`config.mk`:
```
export PLATFORM = ihp-sg13g2
export DESIGN_NAME = param_reg_file_flat
export DESIGN_NICKNAME = d
export VERILOG_FILES = /design/src/rtl/param_reg_file_if.sv /design/src/rtl/param_reg_file.sv /design/src/flat_wrapper.sv
export SDC_FILE = /design/constraint.sdc
export NUM_CORES = 1
export LEC_CHECK = 0
export ABC_AREA = 1
export ABC_CLOCK_PERIOD_IN_PS = 2350
export BUFFER_PORTS_ARGS = -buffer_cell sg13g2_buf_2
export CAP_MARGIN = 5
export CELL_PAD_IN_SITES_DETAIL_PLACEMENT = 1
export CELL_PAD_IN_SITES_GLOBAL_PLACEMENT = 1
export CORE_UTILIZATION = 45
export CTS_BUF_LIST = sg13g2_buf_8 sg13g2_buf_16
export CTS_CLUSTER_DIAMETER = 60
export DETAILED_ROUTE_END_ITERATION = 10
export PLACE_DENSITY = 0.83
export SLEW_MARGIN = 20
export SYNTH_ARGS = -nofsm -noshare
export SYNTH_HDL_FRONTEND = slang
export SYNTH_SLANG_ARGS = --single-unit
```
`constraint.sdc`:
```
create_clock -name CLK -period 2.35 [get_ports CLK]
set_input_delay 0.235 -clock CLK [delete_from_list [all_inputs] [get_ports CLK]]
set_output_delay 0.235 -clock CLK [all_outputs]
set_load 0.02 [all_outputs]
```
`src/rtl/param_reg_file_if.sv`:
```
// Bus bundle for param_reg_file: write port, two read ports, clear request and status.
// The master drives addresses, data and requests; the slave returns read data and status.
interface param_reg_file_if #(
   parameter int WIDTH = 8,
   parameter int DEPTH = 8
);
   localparam int AW = $clog2(DEPTH);

   logic [WIDTH-1:0] IN;
   logic [AW-1:0]    INADDRESS;
   logic             WRITE;
   logic [AW-1:0]    OUT1ADDRESS;
   logic [AW-1:0]    OUT2ADDRESS;
   logic             CLEAR;
   logic [WIDTH-1:0] OUT1;
   logic [WIDTH-1:0] OUT2;
   logic             BUSY;
   logic             WERR;

   modport master (
      output IN, INADDRESS, WRITE, OUT1ADDRESS, OUT2ADDRESS, CLEAR,
      input  OUT1, OUT2, BUSY, WERR
   );

   modport slave (
      input  IN, INADDRESS, WRITE, OUT1ADDRESS, OUT2ADDRESS, CLEAR,
      output OUT1, OUT2, BUSY, WERR
   );
endinterface

```
`src/rtl/param_reg_file.sv`:
```
// WIDTH x DEPTH register file: one write port, two registered read ports with write-through
// bypass, optional hardwired-zero entry 0, and a one-entry-per-cycle bulk-clear engine.
module param_reg_file #(
   parameter int WIDTH    = 8,
   parameter int DEPTH    = 8,
   parameter bit ZERO_REG = 1'b0
) (
   input logic             CLK,
   input logic             RESET,
   param_reg_file_if.slave bus
);
   localparam int AW = $clog2(DEPTH);

   typedef enum logic [0:0] {
      IDLE     = 1'b0,
      CLEARING = 1'b1
   } state_e;

   state_e           stateQ, stateD;
   logic [AW-1:0]    cntQ, cntD;
   logic [WIDTH-1:0] memQ [DEPTH];
   logic [WIDTH-1:0] out1Q, out1D;
   logic [WIDTH-1:0] out2Q, out2D;
   logic             werrQ, werrD;

   logic busy;
   logic zeroTarget;
   logic writeEn;
   logic clearEn;

   assign busy       = (stateQ == CLEARING);
   assign zeroTarget = ZERO_REG && (bus.INADDRESS == '0);
   assign writeEn    = bus.WRITE && !busy && !zeroTarget;
   assign clearEn    = busy;

   // Value the addressed entry holds after this edge, so read data never lags a same-edge update.
   function automatic logic [WIDTH-1:0] postEdgeValue(input logic [AW-1:0] addr);
      logic [WIDTH-1:0] value;
      value = memQ[addr];
      if (ZERO_REG && (addr == '0)) begin
         value = '0;
      end else if (clearEn && (addr == cntQ)) begin
         value = '0;
      end else if (writeEn && (addr == bus.INADDRESS)) begin
         value = bus.IN;
      end
      return value;
   endfunction

   always_comb begin
      stateD = stateQ;
      cntD   = cntQ;
      unique case (stateQ)
         IDLE: begin
            if (bus.CLEAR) begin
               stateD = CLEARING;
               cntD   = '0;
            end
         end
         CLEARING: begin
            cntD = cntQ + 1'b1;
            if (cntQ == AW'(DEPTH - 1)) begin
               stateD = IDLE;
            end
         end
         default: begin
            stateD = IDLE;
            cntD   = '0;
         end
      endcase
   end

   always_comb begin
      out1D = postEdgeValue(bus.OUT1ADDRESS);
      out2D = postEdgeValue(bus.OUT2ADDRESS);
      werrD = bus.WRITE && busy;
   end

   always_ff @(posedge CLK or negedge RESET) begin
      if (!RESET) begin
         stateQ <= IDLE;
         cntQ   <= '0;
         out1Q  <= '0;
         out2Q  <= '0;
         werrQ  <= 1'b0;
      end else begin
         stateQ <= stateD;
         cntQ   <= cntD;
         out1Q  <= out1D;
         out2Q  <= out2D;
         werrQ  <= werrD;
      end
   end

   // Writes are only accepted while idle, so a clear and a write never target the array together.
   always_ff @(posedge CLK or negedge RESET) begin
      if (!RESET) begin
         for (int i = 0; i < DEPTH; i++) begin
            memQ[i] <= '0;
         end
      end else if (clearEn) begin
         memQ[cntQ] <= '0;
      end else if (writeEn) begin
         memQ[bus.INADDRESS] <= bus.IN;
      end
   end

   assign bus.OUT1 = out1Q;
   assign bus.OUT2 = out2Q;
   assign bus.BUSY = busy;
   assign bus.WERR = werrQ;
endmodule

```
`src/flat_wrapper.sv`:
```
// flat-port wrapper written by rule: the top's interface ports become plain ports
module param_reg_file_flat 
#(
   parameter int WIDTH    = 8,
   parameter int DEPTH    = 8,
   parameter bit ZERO_REG = 1'b0
)
  (CLK, RESET, bus_IN, bus_INADDRESS, bus_WRITE, bus_OUT1ADDRESS, bus_OUT2ADDRESS, bus_CLEAR, bus_OUT1, bus_OUT2, bus_BUSY, bus_WERR);
  param_reg_file_if #(.WIDTH(WIDTH), .DEPTH(DEPTH)) bus_i ();
  input logic CLK;
  input logic RESET;
  input wire logic [$bits(bus_i.IN)-1:0] bus_IN;
  input wire logic [$bits(bus_i.INADDRESS)-1:0] bus_INADDRESS;
  input wire logic [$bits(bus_i.WRITE)-1:0] bus_WRITE;
  input wire logic [$bits(bus_i.OUT1ADDRESS)-1:0] bus_OUT1ADDRESS;
  input wire logic [$bits(bus_i.OUT2ADDRESS)-1:0] bus_OUT2ADDRESS;
  input wire logic [$bits(bus_i.CLEAR)-1:0] bus_CLEAR;
  output wire logic [$bits(bus_i.OUT1)-1:0] bus_OUT1;
  output wire logic [$bits(bus_i.OUT2)-1:0] bus_OUT2;
  output wire logic [$bits(bus_i.BUSY)-1:0] bus_BUSY;
  output wire logic [$bits(bus_i.WERR)-1:0] bus_WERR;
  assign bus_i.IN = bus_IN;
  assign bus_i.INADDRESS = bus_INADDRESS;
  assign bus_i.WRITE = bus_WRITE;
  assign bus_i.OUT1ADDRESS = bus_OUT1ADDRESS;
  assign bus_i.OUT2ADDRESS = bus_OUT2ADDRESS;
  assign bus_i.CLEAR = bus_CLEAR;
  assign bus_OUT1 = bus_i.OUT1;
  assign bus_OUT2 = bus_i.OUT2;
  assign bus_BUSY = bus_i.BUSY;
  assign bus_WERR = bus_i.WERR;
  param_reg_file #(.WIDTH(WIDTH), .DEPTH(DEPTH), .ZERO_REG(ZERO_REG)) u_core (.CLK(CLK), .RESET(RESET), .bus(bus_i));
endmodule
```
After elaboration in Yosys (flattened, before gate mapping)
Index checks and enable logic that the tools add are counted.
W data, S select, Z words.
Storage, ports and cells
  register bits: 85
  input bits: 21
  word-level logic and storage cells: 65
Cells by class
  add/subtract/negate cells: 1
  order comparisons: 6
  equal/unequal tests: 6
  multiplexer cells: 22
  bitwise logic cells: 7
  reductions and logical operators: 10
Operator list (number)
  $mux W64: 2
  $mux W8: 10
  $and A64 B64 Y64: 1
  $bwmux W64: 1
  $not A64 Y64: 1
  $bmux W8 S3: 2
  $demux W8 S3: 2
  $ge A4 B4 Y1 const B: 4
  $not A3 Y4: 4
  $eq A3 B3 Y1: 4
  $logic_and A1 B1 Y1: 8
  $lt A4 B1 Y1 const B: 2
  $pmux W3 S2: 1
  $add A3 B1 Y3 const B: 1
  $eq A3 B3 Y1 const B: 1
  $mux W3: 1
  $mux W1: 2
  $ne A2 B2 Y1 const B: 1
  $pmux W1 S2: 1
  $reduce_bool A2 Y1: 1
  $logic_not A1 Y1: 1
  $not A1 Y1: 1

Depth between registers and ports, before layout
Gate-level depths: netlist (run 1).
  depth after elaboration: 8
  mapped depth: 9

Worst setup path before layout (run 1)
Ideal clock, no wire load.
  path type: reg2reg
  start point: reg u_core.stateQ, in the netlist u_core.bus.BUSY
  end point: reg u_core.out1Q[0], in the netlist u_core.bus.OUT1[0]
  arrival time: 0.885 ns
  data required time: 2.232 ns
  path slack: 1.348 ns
  stages on the path, launching flop included: 9
  path buffers: 3
  clock period less this slack: 1.002 ns
  cell sequence: dfrbpq_1 > buf_4 > inv_1 > buf_4 > a21oi_1 > nand4_1 > buf_1 > nand2_1 > nor2_1
On the way
  longest elaborated chain between the ends: 5
  elaborated cells between the ends (all ways): 6
  classes of those cells: 2 x mux; 4 x reduce/logical
Ends and longest elaborated chain
  start, declared: RTL line param_reg_file.sv:19  | state_e stateQ, stateD;
  start signal, assigned: RTL line param_reg_file.sv:87  | stateQ <= stateD;
  $logic_not A1 Y1: RTL line param_reg_file.sv:33  | assign writeEn = bus.WRITE && !busy && !zeroTarget;
  $logic_and A1 B1 Y1: RTL line param_reg_file.sv:33
  $logic_and A1 B1 Y1: RTL line param_reg_file.sv:44  | end else if (writeEn && (addr == bus.INADDRESS)) begin
  $mux W8: RTL line param_reg_file.sv:44
  $mux W8 (*): RTL line param_reg_file.sv:42  | end else if (clearEn && (addr == cntQ)) begin
  via u_core.out1D[0]: RTL line param_reg_file.sv:22  | logic [WIDTH-1:0] out1Q, out1D;
  end signal, assigned: RTL line param_reg_file.sv:89  | out1Q <= out1D;
  end, declared: RTL line param_reg_file.sv:22
The timed path passes the listed nets; every way through them passes the cells marked *.
A chain may end at the register's enable or synchronous reset.

Final worst setup path (run 1)
  start point: reg u_core.stateQ, in the netlist u_core.bus.BUSY
  end point: reg u_core.out1Q[1], in the netlist u_core.bus.OUT1[1]
The elaborated chain is that of the path after synthesis.

==> impl_metrics.toml, run 1 <==
[sta]
tightest_slew_ns = 0.501
period_needed_ns = 1.38
clock-skew-final_ns = 0.0158
rsz0062_at_grt = "false"
slew_viol_final = 0
drv_fanout = 1
final-setup-viol-count = 0
hold_violations = 0
max_freq_mhz = 725
setup_tns_ns = 0
period_share = 0.587
slew_headroom = 0.800

[pwr]
clock_power_share = 0.295
combPwrFrac = 0.188
seqPwrFrac = 0.517
p_sw_frac = 0.258
intPower_mw = 3.82
p_leak_nw = 567
vdd_drop_max_v = 0.00743
power.density_nw_per_um2 = 492
p_sw_mw = 1.33

[placed_design]
port_buffers = 38
place_inst = 758
gp_congestion = 0.548
hpwl_microns = 18500

[setup_path]
slowest_stage = "dfrbpq_1"
end_kind = "flop"
critPathRequiredTime_ns = 2.53
worstPathMaxFanout = 8
critPathArrivalTime_ns = 1.56
critPathKind = "flop to flop"
worstSetupStartpointType = "flop"
crit_top_cell = "buf_1"
crit_chain = "buf_1 -> nor2b_2 -> nor2b_1 -> buf_1 -> nand3_1 -> nand2_1 -> nor2_1"
max_stage_delay_ns = 0.23

[finish]
num_antenna_cells = 0
area_growth_pct = 12.4
fillCellCount = 1467
final_cells = 786
nets = 798
drive_gt1_frac = 0.102

[clock_network]
clock_latency_ns = 0.31
cts_hold_buffers = 0
htree_levels = 4
cts_inserted_buffers = 17
cts_setup_buffers = 0
clkTransAtPathRegs_ns = 0.03
clock_path_buffers = 2
root_buffer = "buf_8"
cts.sinks = 85
cts_tree = "built"
ctsResizeCount = 0

[synthesis]
ys_warn_count = 1
syn_inst = 698
avgSynthCellArea_sq_um = 13.3
synth_top_flop_cell = "dfrbpq_1"
ys_ff_latch = 85
synth.top_cell.area_share = 0.447
syn-cell-area_sq_um = 9310
synth.top_cells.by_count = "nand2_1, nand3_1, dfrbpq_1, inv_1, o21ai_1"
yosysMostFrequentCell = "nand2_1"
synth.net_count = 719
yosysTopAreaCell = "dfrbpq_1"
synth_area_leaders = "dfrbpq_1, nand2_1, nand3_1"
ys_seq_area_frac = 0.447
synth.distinct_cells = 28

[detailed_routing]
drt_iter0_markers = 283
wl_microns = 23300
viasPerCell = 6.35
drt-wirelength-per-cell_microns = 29.7
ant_nets = 0
drc_errors = 0
vias = 4993
first_pass_iters = 4

[status]
status = "complete, but fails checks"
violations = "fanout limit"

[floorplanning]
die_width_microns = 179
io-pin-count = 39
tapCellCount = 0
dieHeight_microns = 179
die_area_sq_um = 32000
rows = 37
coreArea_sq_um = 20100
start_util = 0.464

[global_route]
use_metal4 = 0.00718
busiest_layer = "Metal2"
grt_pass1_vias = 5153
grt_max_degree = 17
antenna_found_initial = 0
track_usage = 0.100
overflow = 0
grt_pass1_wl_microns = 35800
gr-usage-metal2 = 0.237
use_metal3 = 0.166

[run]
max_cap_viol_count = 0

[worst_hold_path]
holdCritPathClass = "input port to flop"
-- cells by family after synthesis --
family / Yosys count / synth area share
DFF: 85 / 0.447
and+or+nand+nor: 484 / 0.419
xor gates and xnor gates: 9 / 0.0140
AOI/OAI and AO/OA: 42 / 0.0437
buffers and inverters: 78 / 0.0758
-- critical path: cells and delay by family (launching register included) --
kind                   cells  cell delay [ns]
buffers and inverters      2             0.39
DFF                        1             0.23
and+or+nand+nor            5             0.66
-- routing by layer --
metal | vias to the layer above | wire [microns]
Metal5 | - | 19
Metal4 | 2 | 1290
Metal3 | 187 | 11000
Metal2 | 2316 | 11100
Metal1 | 2488 | -
-- worst paths after layout --
check                           slack [ns]  depth (start not counted)                        start                           end
worst min register to register        0.32                          2  u_core.memQ[39]$_DFFE_PN0P_   u_core.memQ[39]$_DFFE_PN0P_
worst max-delay path                  0.97                          7    u_core.bus.BUSY$_DFF_PN0_  u_core.bus.OUT1[1]$_DFF_PN0_
worst min-delay path                  0.09                          3                    bus_WRITE     u_core.bus.WERR$_DFF_PN0_
worst max register to register        0.97                          7    u_core.bus.BUSY$_DFF_PN0_  u_core.bus.OUT1[1]$_DFF_PN0_
max in group asynchronous             1.48                          4                        RESET   u_core.memQ[63]$_DFFE_PN0P_
min in group asynchronous             0.16                          1                        RESET   u_core.memQ[25]$_DFFE_PN0P_
-- power groups by stage --
stage	logic, mW	clock network [mW]	registers (mW)
after CTS	0.958	1.53	2.66
after global routing	1.07	1.60	2.69
after detailed placement	0.948	0	2.68
after global placement	0.907	0	2.67
after floorplan	0.638	0	2.62
final	0.965	1.52	2.66
-- cell type report --
cell class,count,area [sq um],share of cell area
Sequential cell,85,4160,0.398
Clock buffer,17,749,0.0717
Clock inverter,11,59.9,0.00573
Inverter,36,236,0.0226
Timing Repair Buffer,102,811,0.0776
Multi-Input combinational cell,535,4440,0.424
-- stage by stage --
step                      setup slack (ns)  cell area [sq um]   util  total power, mW  hold slack [ns]
after floorplan                       1.35               9310      -             3.26            0.276
after global placement               0.944               9650  0.481             3.57            0.292
after detailed placement             0.916               9650  0.481             3.62            0.303
after CTS                             1.03              10500  0.521             5.15           0.0827
after global routing                 0.876              10500  0.521             5.36           0.0759
final                                0.970              10500  0.521             5.14           0.0910
-- registers in the layout (all words and copies together) (netlist names) --
| name | count |
|---|---|
| u_core.bus.OUT1 | 8 |
| u_core.cntQ | 3 |
| u_core.bus.BUSY | 1 |
| u_core.bus.OUT2 | 8 |
| u_core.memQ | 64 |
| u_core.bus.WERR | 1 |
-- cell usage in the layout (no fill, tap or decap) --
cell,instances
nand2_1,279
nand3_1,133
dfrbpq_1,85
buf_1,63
inv_1,44
buf_2,39
o21ai_1,33
nor2_1,23
nor2b_1,17
buf_16,16
nor2_2,11
nand4_1,7
xnor2_1,5
xor2_1,4
nand2_2,4
a21oi_2,4
a21oi_1,3
nor3_1,3
nor4_1,3
inv_4,2
a22oi_1,2
nor2b_2,1
inv_16,1
nor3_2,1
nand2b_1,1
and2_1,1
buf_8,1
No activity file was read; power rests on OpenSTA's default activity.
==> run 2, diff against run 1 <==
--- a/config.mk
+++ b/config.mk
@@ -6,7 +6,7 @@
 export NUM_CORES = 1
 export LEC_CHECK = 0
 export ABC_AREA = 1
-export ABC_CLOCK_PERIOD_IN_PS = 2350
+export ABC_CLOCK_PERIOD_IN_PS = 1400
 export BUFFER_PORTS_ARGS = -buffer_cell sg13g2_buf_2
 export CAP_MARGIN = 5
 export CELL_PAD_IN_SITES_DETAIL_PLACEMENT = 1
==> constraint.sdc (replaced) <==
create_clock -name CLK -period 1.4 [get_ports CLK]
set_input_delay 0.14 -clock CLK [delete_from_list [all_inputs] [get_ports CLK]]
set_output_delay 0.14 -clock CLK [all_outputs]
set_load 0.02 [all_outputs]
==> impl_metrics.toml, run 2 (synthesis gave the netlist of run 1 again) <==
[sta]
max_freq_mhz = 740
period_needed_ns = 1.35
period_share = 0.965
slew_headroom = 0.854
drv_fanout = 1
final-setup-viol-count = 0
tightest_slew_ns = 0.365
setup_tns_ns = 0
hold_ws_ns = 0.0278
clock-skew-final_ns = 0.00862
hold_violations = 0
rsz0062_at_grt = "false"
slew_viol_final = 0

[worst_hold_path]
min_from = "bus_CLEAR"
min_to = "u_core.bus.BUSY$_DFF_PN0_"
holdCritPathClass = "input port to flop"
hold_depth = 3

[setup_path]
r2r-end = "u_core.memQ[59]$_DFFE_PN0P_"
reg2reg_from = "u_core.bus.BUSY$_DFF_PN0_"
critPathArrivalTime_ns = 1.50
r2r_slack_ns = 0.05
worstRegToRegCells = 7
critPathKind = "flop to flop"
worstSetupStartpointType = "flop"
worstPathMaxFanout = 8
crit_start = "u_core.bus.BUSY$_DFF_PN0_"
critPathRequiredTime_ns = 1.55
end_kind = "flop"

[global_route]
overflow = 0
grt_max_degree = 17
grt_pass1_vias = 5148
track_usage = 0.104
antenna_found_initial = 0
grt_pass1_wl_microns = 37000

[finish]
area_growth_pct = 13.6
fillCellCount = 1446
layout_common_cells = "nand2_1, nand3_1, dfrbpq_1, buf_1"
fin_util = 0.527
final_area_sq_um = 10600
top_register = "u_core.memQ"
drive_gt1_frac = 0.108
multi_input_area_sq_um = 4440
num_antenna_cells = 0
layout_commonest_cell = "nand2_1"
regArea_sq_um = 4160
nets = 811
largest_reg_flops = 64

[run]
max_cap_viol_count = 0

[detailed_routing]
first_pass_iters = 5
vias = 5204
wl_microns = 24000
drt-wirelength-per-cell_microns = 30.1
drt_iter0_markers = 343
drc_errors = 0
viasPerCell = 6.51
ant_nets = 0

[status]
status = "complete, but fails checks"
violations = "fanout limit"

[floorplanning]
die_area_sq_um = 32000
die_width_microns = 179
rows = 37
coreArea_sq_um = 20100
dieHeight_microns = 179
tapCellCount = 0
io-pin-count = 39
start_util = 0.464

[clock_network]
cts_inserted_buffers = 17
cts_tree = "built"
htree_levels = 4
clock_latency_ns = 0.30
cts_hold_buffers = 0
cts_setup_buffers = 0
ctsResizeCount = 0
clkTransAtPathRegs_ns = 0.03
cts.sinks = 85
clock_path_buffers = 2
root_buffer = "buf_8"

[placed_design]
hpwl_microns = 19100
gp_congestion = 0.488
port_buffers = 38
placed_cell_area_sq_um = 9770

[pwr]
p_total_mw = 8.65
vdd_drop_max_v = 0.0248
p_leak_nw = 561
power.density_nw_per_um2 = 817
[run 2: final cells by class]
cell class              count  share of cell area
repair buffers            115              0.0880
inverters                  36              0.0223
flip-flops and latches     85               0.394
clock inverters            11             0.00566
clock buffers              17              0.0709
multi-input cells         535               0.419
[run 2: layer usage]
layer	track usage	routed length, microns	up-vias
Metal5	0	42	-
Metal4	0.00169	1320	8
Metal2	0.264	11800	2490
Metal1	-	-	2508
Metal3	0.163	10800	198
[run 2: stage by stage]
step / setup slack, ns / cells
finish: 0.0485 / 799
global placement: 0.238 / 771
floorplan: 0.398 / 698
detailed placement: 0.168 / 771
global route: 0.00126 / 799
CTS: 0.110 / 799
[run 2: where the power goes]
part | internal, mW | switching [mW] | total [mW]
clock network | 1.73 | 0.800 | 2.53
registers | 4.13 | 0.349 | 4.47
logic | 0.564 | 1.07 | 1.64
total | 6.42 | 2.22 | 8.65
[run 2: worst max path at each step]
stage | slack (ns) | end | depth (start not counted)
floorplan | 0.40 | u_core.bus.OUT1[0]$_DFF_PN0_ | 8
CTS | 0.11 | u_core.memQ[59]$_DFFE_PN0P_ | 7
global route | 0.001 | u_core.memQ[59]$_DFFE_PN0P_ | 7
global placement | 0.24 | u_core.bus.OUT2[1]$_DFF_PN0_ | 8
finish | 0.05 | u_core.memQ[59]$_DFFE_PN0P_ | 7
detailed placement | 0.17 | u_core.memQ[59]$_DFFE_PN0P_ | 6
[run 2: worst max-delay path, cell delays in order (launching register included)]
cell and delay, ns:
dfrbpq_1 0.19, buf_1 0.19, nor3_1 0.11, nand3_1 0.06, buf_1 0.17, buf_1 0.22, nand3_1 0.17, o21ai_1 0.10
==> run 3, diff against run 2 <==
--- a/config.mk
+++ b/config.mk
@@ -5,7 +5,6 @@
 export SDC_FILE = /design/constraint.sdc
 export NUM_CORES = 1
 export LEC_CHECK = 0
-export ABC_AREA = 1
 export ABC_CLOCK_PERIOD_IN_PS = 1400
 export BUFFER_PORTS_ARGS = -buffer_cell sg13g2_buf_2
 export CAP_MARGIN = 5
@@ -15,7 +14,7 @@
 export CTS_BUF_LIST = sg13g2_buf_8 sg13g2_buf_16
 export CTS_CLUSTER_DIAMETER = 60
 export DETAILED_ROUTE_END_ITERATION = 10
-export PLACE_DENSITY = 0.83
+export PLACE_DENSITY = 0.78
 export SLEW_MARGIN = 20
 export SYNTH_ARGS = -nofsm -noshare
 export SYNTH_HDL_FRONTEND = slang
==> impl_metrics.toml, run 3 <==
[sta]
tightest_slew_ns = 0.387
period_needed_ns = 1.21
clock-skew-final_ns = 0.0123
setup_tns_ns = 0
slew_viol_final = 0
drv_fanout = 1
fin_ws_ns = 0.191
rsz0062_at_grt = "false"
period_share = 0.864
hold_violations = 0
slew_headroom = 0.846
final-setup-viol-count = 0
max_freq_mhz = 827
hold_ws_ns = 0.0396

[placed_design]
place_inst = 451
port_buffers = 38
hpwl_microns = 12900
gp_congestion = 0.455
placed_cell_area_sq_um = 8820
dp_slack_ns = 0.153

[finish]
multi_input_area_sq_um = 3840
final_cells = 479
drive_gt1_frac = 0.167
area_growth_pct = 7.82
regArea_sq_um = 4160
final_area_sq_um = 9630
layout_common_cells = "dfrbpq_1, buf_2, a21o_1, nor2_1, buf_1"
nets = 491
layout_commonest_cell = "dfrbpq_1"
num_antenna_cells = 0
top_register = "u_core.memQ"
fin_util = 0.505
fillCellCount = 1187
largest_reg_flops = 64

[detailed_routing]
viasPerCell = 6.89
route.metal4.wl_microns = 286
vias = 3300
drt-wirelength-per-cell_microns = 34.9
drc_errors = 0
dr_wl_metal3_microns = 7040
first_pass_iters = 4
wl_microns = 16700
wl_metal2_microns = 9370
ant_nets = 0
drt_iter0_markers = 158
top_layer_used = "Metal4"

[status]
violations = "fanout limit"
status = "complete, but fails checks"

[setup_path]
crit_chain = "nor2b_1 -> nand4_1 -> buf_1 -> buf_1 -> nor2b_1 -> nor3_1"
worstSetupStartpointType = "flop"
slowest_stage = "dfrbpq_1"
endpoint = "u_core.bus.OUT2[6]$_DFF_PN0_"
worstRegToRegCells = 6
max_stage_delay_ns = 0.26
end_kind = "flop"
worstPathMaxFanout = 8
critPathRequiredTime_ns = 1.56
reg2reg_from = "u_core.bus.BUSY$_DFF_PN0_"
critPathKind = "flop to flop"
crit_start = "u_core.bus.BUSY$_DFF_PN0_"
critPathArrivalTime_ns = 1.37
r2r_slack_ns = 0.19
r2r-end = "u_core.bus.OUT2[6]$_DFF_PN0_"

[clock_network]
root_buffer = "buf_8"
cts_setup_buffers = 0
ctsResizeCount = 0
cts_tree = "built"
clock_path_buffers = 2
clkTransAtPathRegs_ns = 0.03
cts.sinks = 85
cts_hold_buffers = 0
clock_latency_ns = 0.30
htree_levels = 4
cts_inserted_buffers = 17

[run]
max_cap_viol_count = 0

[pwr]
p_total_mw = 8.88
p_leak_nw = 610
power.density_nw_per_um2 = 922
vdd_drop_max_v = 0.00634

[worst_hold_path]
holdCritPathClass = "input port to flop"

[synthesis]
ys_warn_count = 1
synth.distinct_cells = 30
synth.top_cell.area_share = 0.466
ys_ff_latch = 85
avgSynthCellArea_sq_um = 21.9
synth_top_flop_cell = "dfrbpq_1"
ys_seq_area_frac = 0.466
syn-cell-area_sq_um = 8930
synth.top_cells.by_count = "dfrbpq_1, a21o_1, nor2_1, mux4_1, mux2_1"
synth_area_leaders = "dfrbpq_1, mux4_1, a21o_1"
syn_inst = 408
yosysMostFrequentCell = "dfrbpq_1"
synth.net_count = 429
yosysTopAreaCell = "dfrbpq_1"

[floorplanning]
die_width_microns = 176
coreArea_sq_um = 19100
tapCellCount = 0
start_util = 0.468
die_area_sq_um = 30900
rows = 36
io-pin-count = 39
dieHeight_microns = 176

[global_route]
track_usage = 0.0754
grt_max_degree = 17
grt_pass1_wl_microns = 25900
antenna_found_initial = 0
grt_pass1_vias = 3547
overflow = 0
[run 3: cell count changes in the layout (fill, tap and decap cells not counted), sizes merged, moves of 4 or more]
cell and delta:
buf -31, nand4 -4, inv -17, a22oi +17
nand2 -263, mux2 +31, a21o +41, mux4 +32
nor2b +4, o21ai -24, nand3 -127, and2 +15
[run 3: routing by layer]
layer | up-vias | global-route usage
Metal1 | 1669 | -
Metal2 | 1582 | 0.199
Metal3 | 49 | 0.113
Metal4 | 0 | 0
Metal5 | - | 0
[run 3: logic make-up (layout without fill, tap and decap cells)]
family                 after synthesis  count (layout)  share of synthesized area
XOR/XNOR                            14              14                     0.0228
flip-flops                          85              85                      0.466
multiplexers                        63              63                      0.201
buffers and inverters               60             131                      0.104
AO/OA/AOI/OAI                       73              73                     0.0952
AND/OR/NAND/NOR                    113             113                      0.111
[run 3: worst min path at each step]
stage	startpoint	to	slack [ns]	cells past startpoint
6_report	bus_WRITE	u_core.bus.WERR$_DFF_PN0_	0.04	2
5_1_grt	bus_WRITE	u_core.bus.WERR$_DFF_PN0_	0.02	2
4_1_cts	bus_WRITE	u_core.bus.WERR$_DFF_PN0_	0.02	2
3_5_place_dp	u_core.memQ[5]$_DFFE_PN0P_	u_core.memQ[5]$_DFFE_PN0P_	0.30	2
3_3_place_gp	u_core.memQ[0]$_DFFE_PN0P_	u_core.memQ[0]$_DFFE_PN0P_	0.29	2
2_1_floorplan	bus_WRITE	u_core.bus.WERR$_DFF_PN0_	0.23	1
[run 3: critical path, delay by kind of cell (launching register included)]
family / cells / cell delay (ns)
buffers and inverters: 2 / 0.35
AND/OR/NAND/NOR: 4 / 0.46
flip-flops: 1 / 0.26
[run 3: power by group]
group	switching (mW)	total (mW)	internal [mW]
Sequential	0.346	4.57	4.23
Clock	0.794	2.53	1.73
Combinational	0.874	1.78	0.903
[run 3: final cells by class]
| class | instances | area share |
|---|---|---|
| Timing Repair Buffer | 84 | 0.0733 |
| Clock inverter | 11 | 0.00622 |
| Clock buffer | 17 | 0.0778 |
| Inverter | 19 | 0.0113 |
| Multi-Input combinational cell | 263 | 0.399 |
| Sequential cell | 85 | 0.432 |
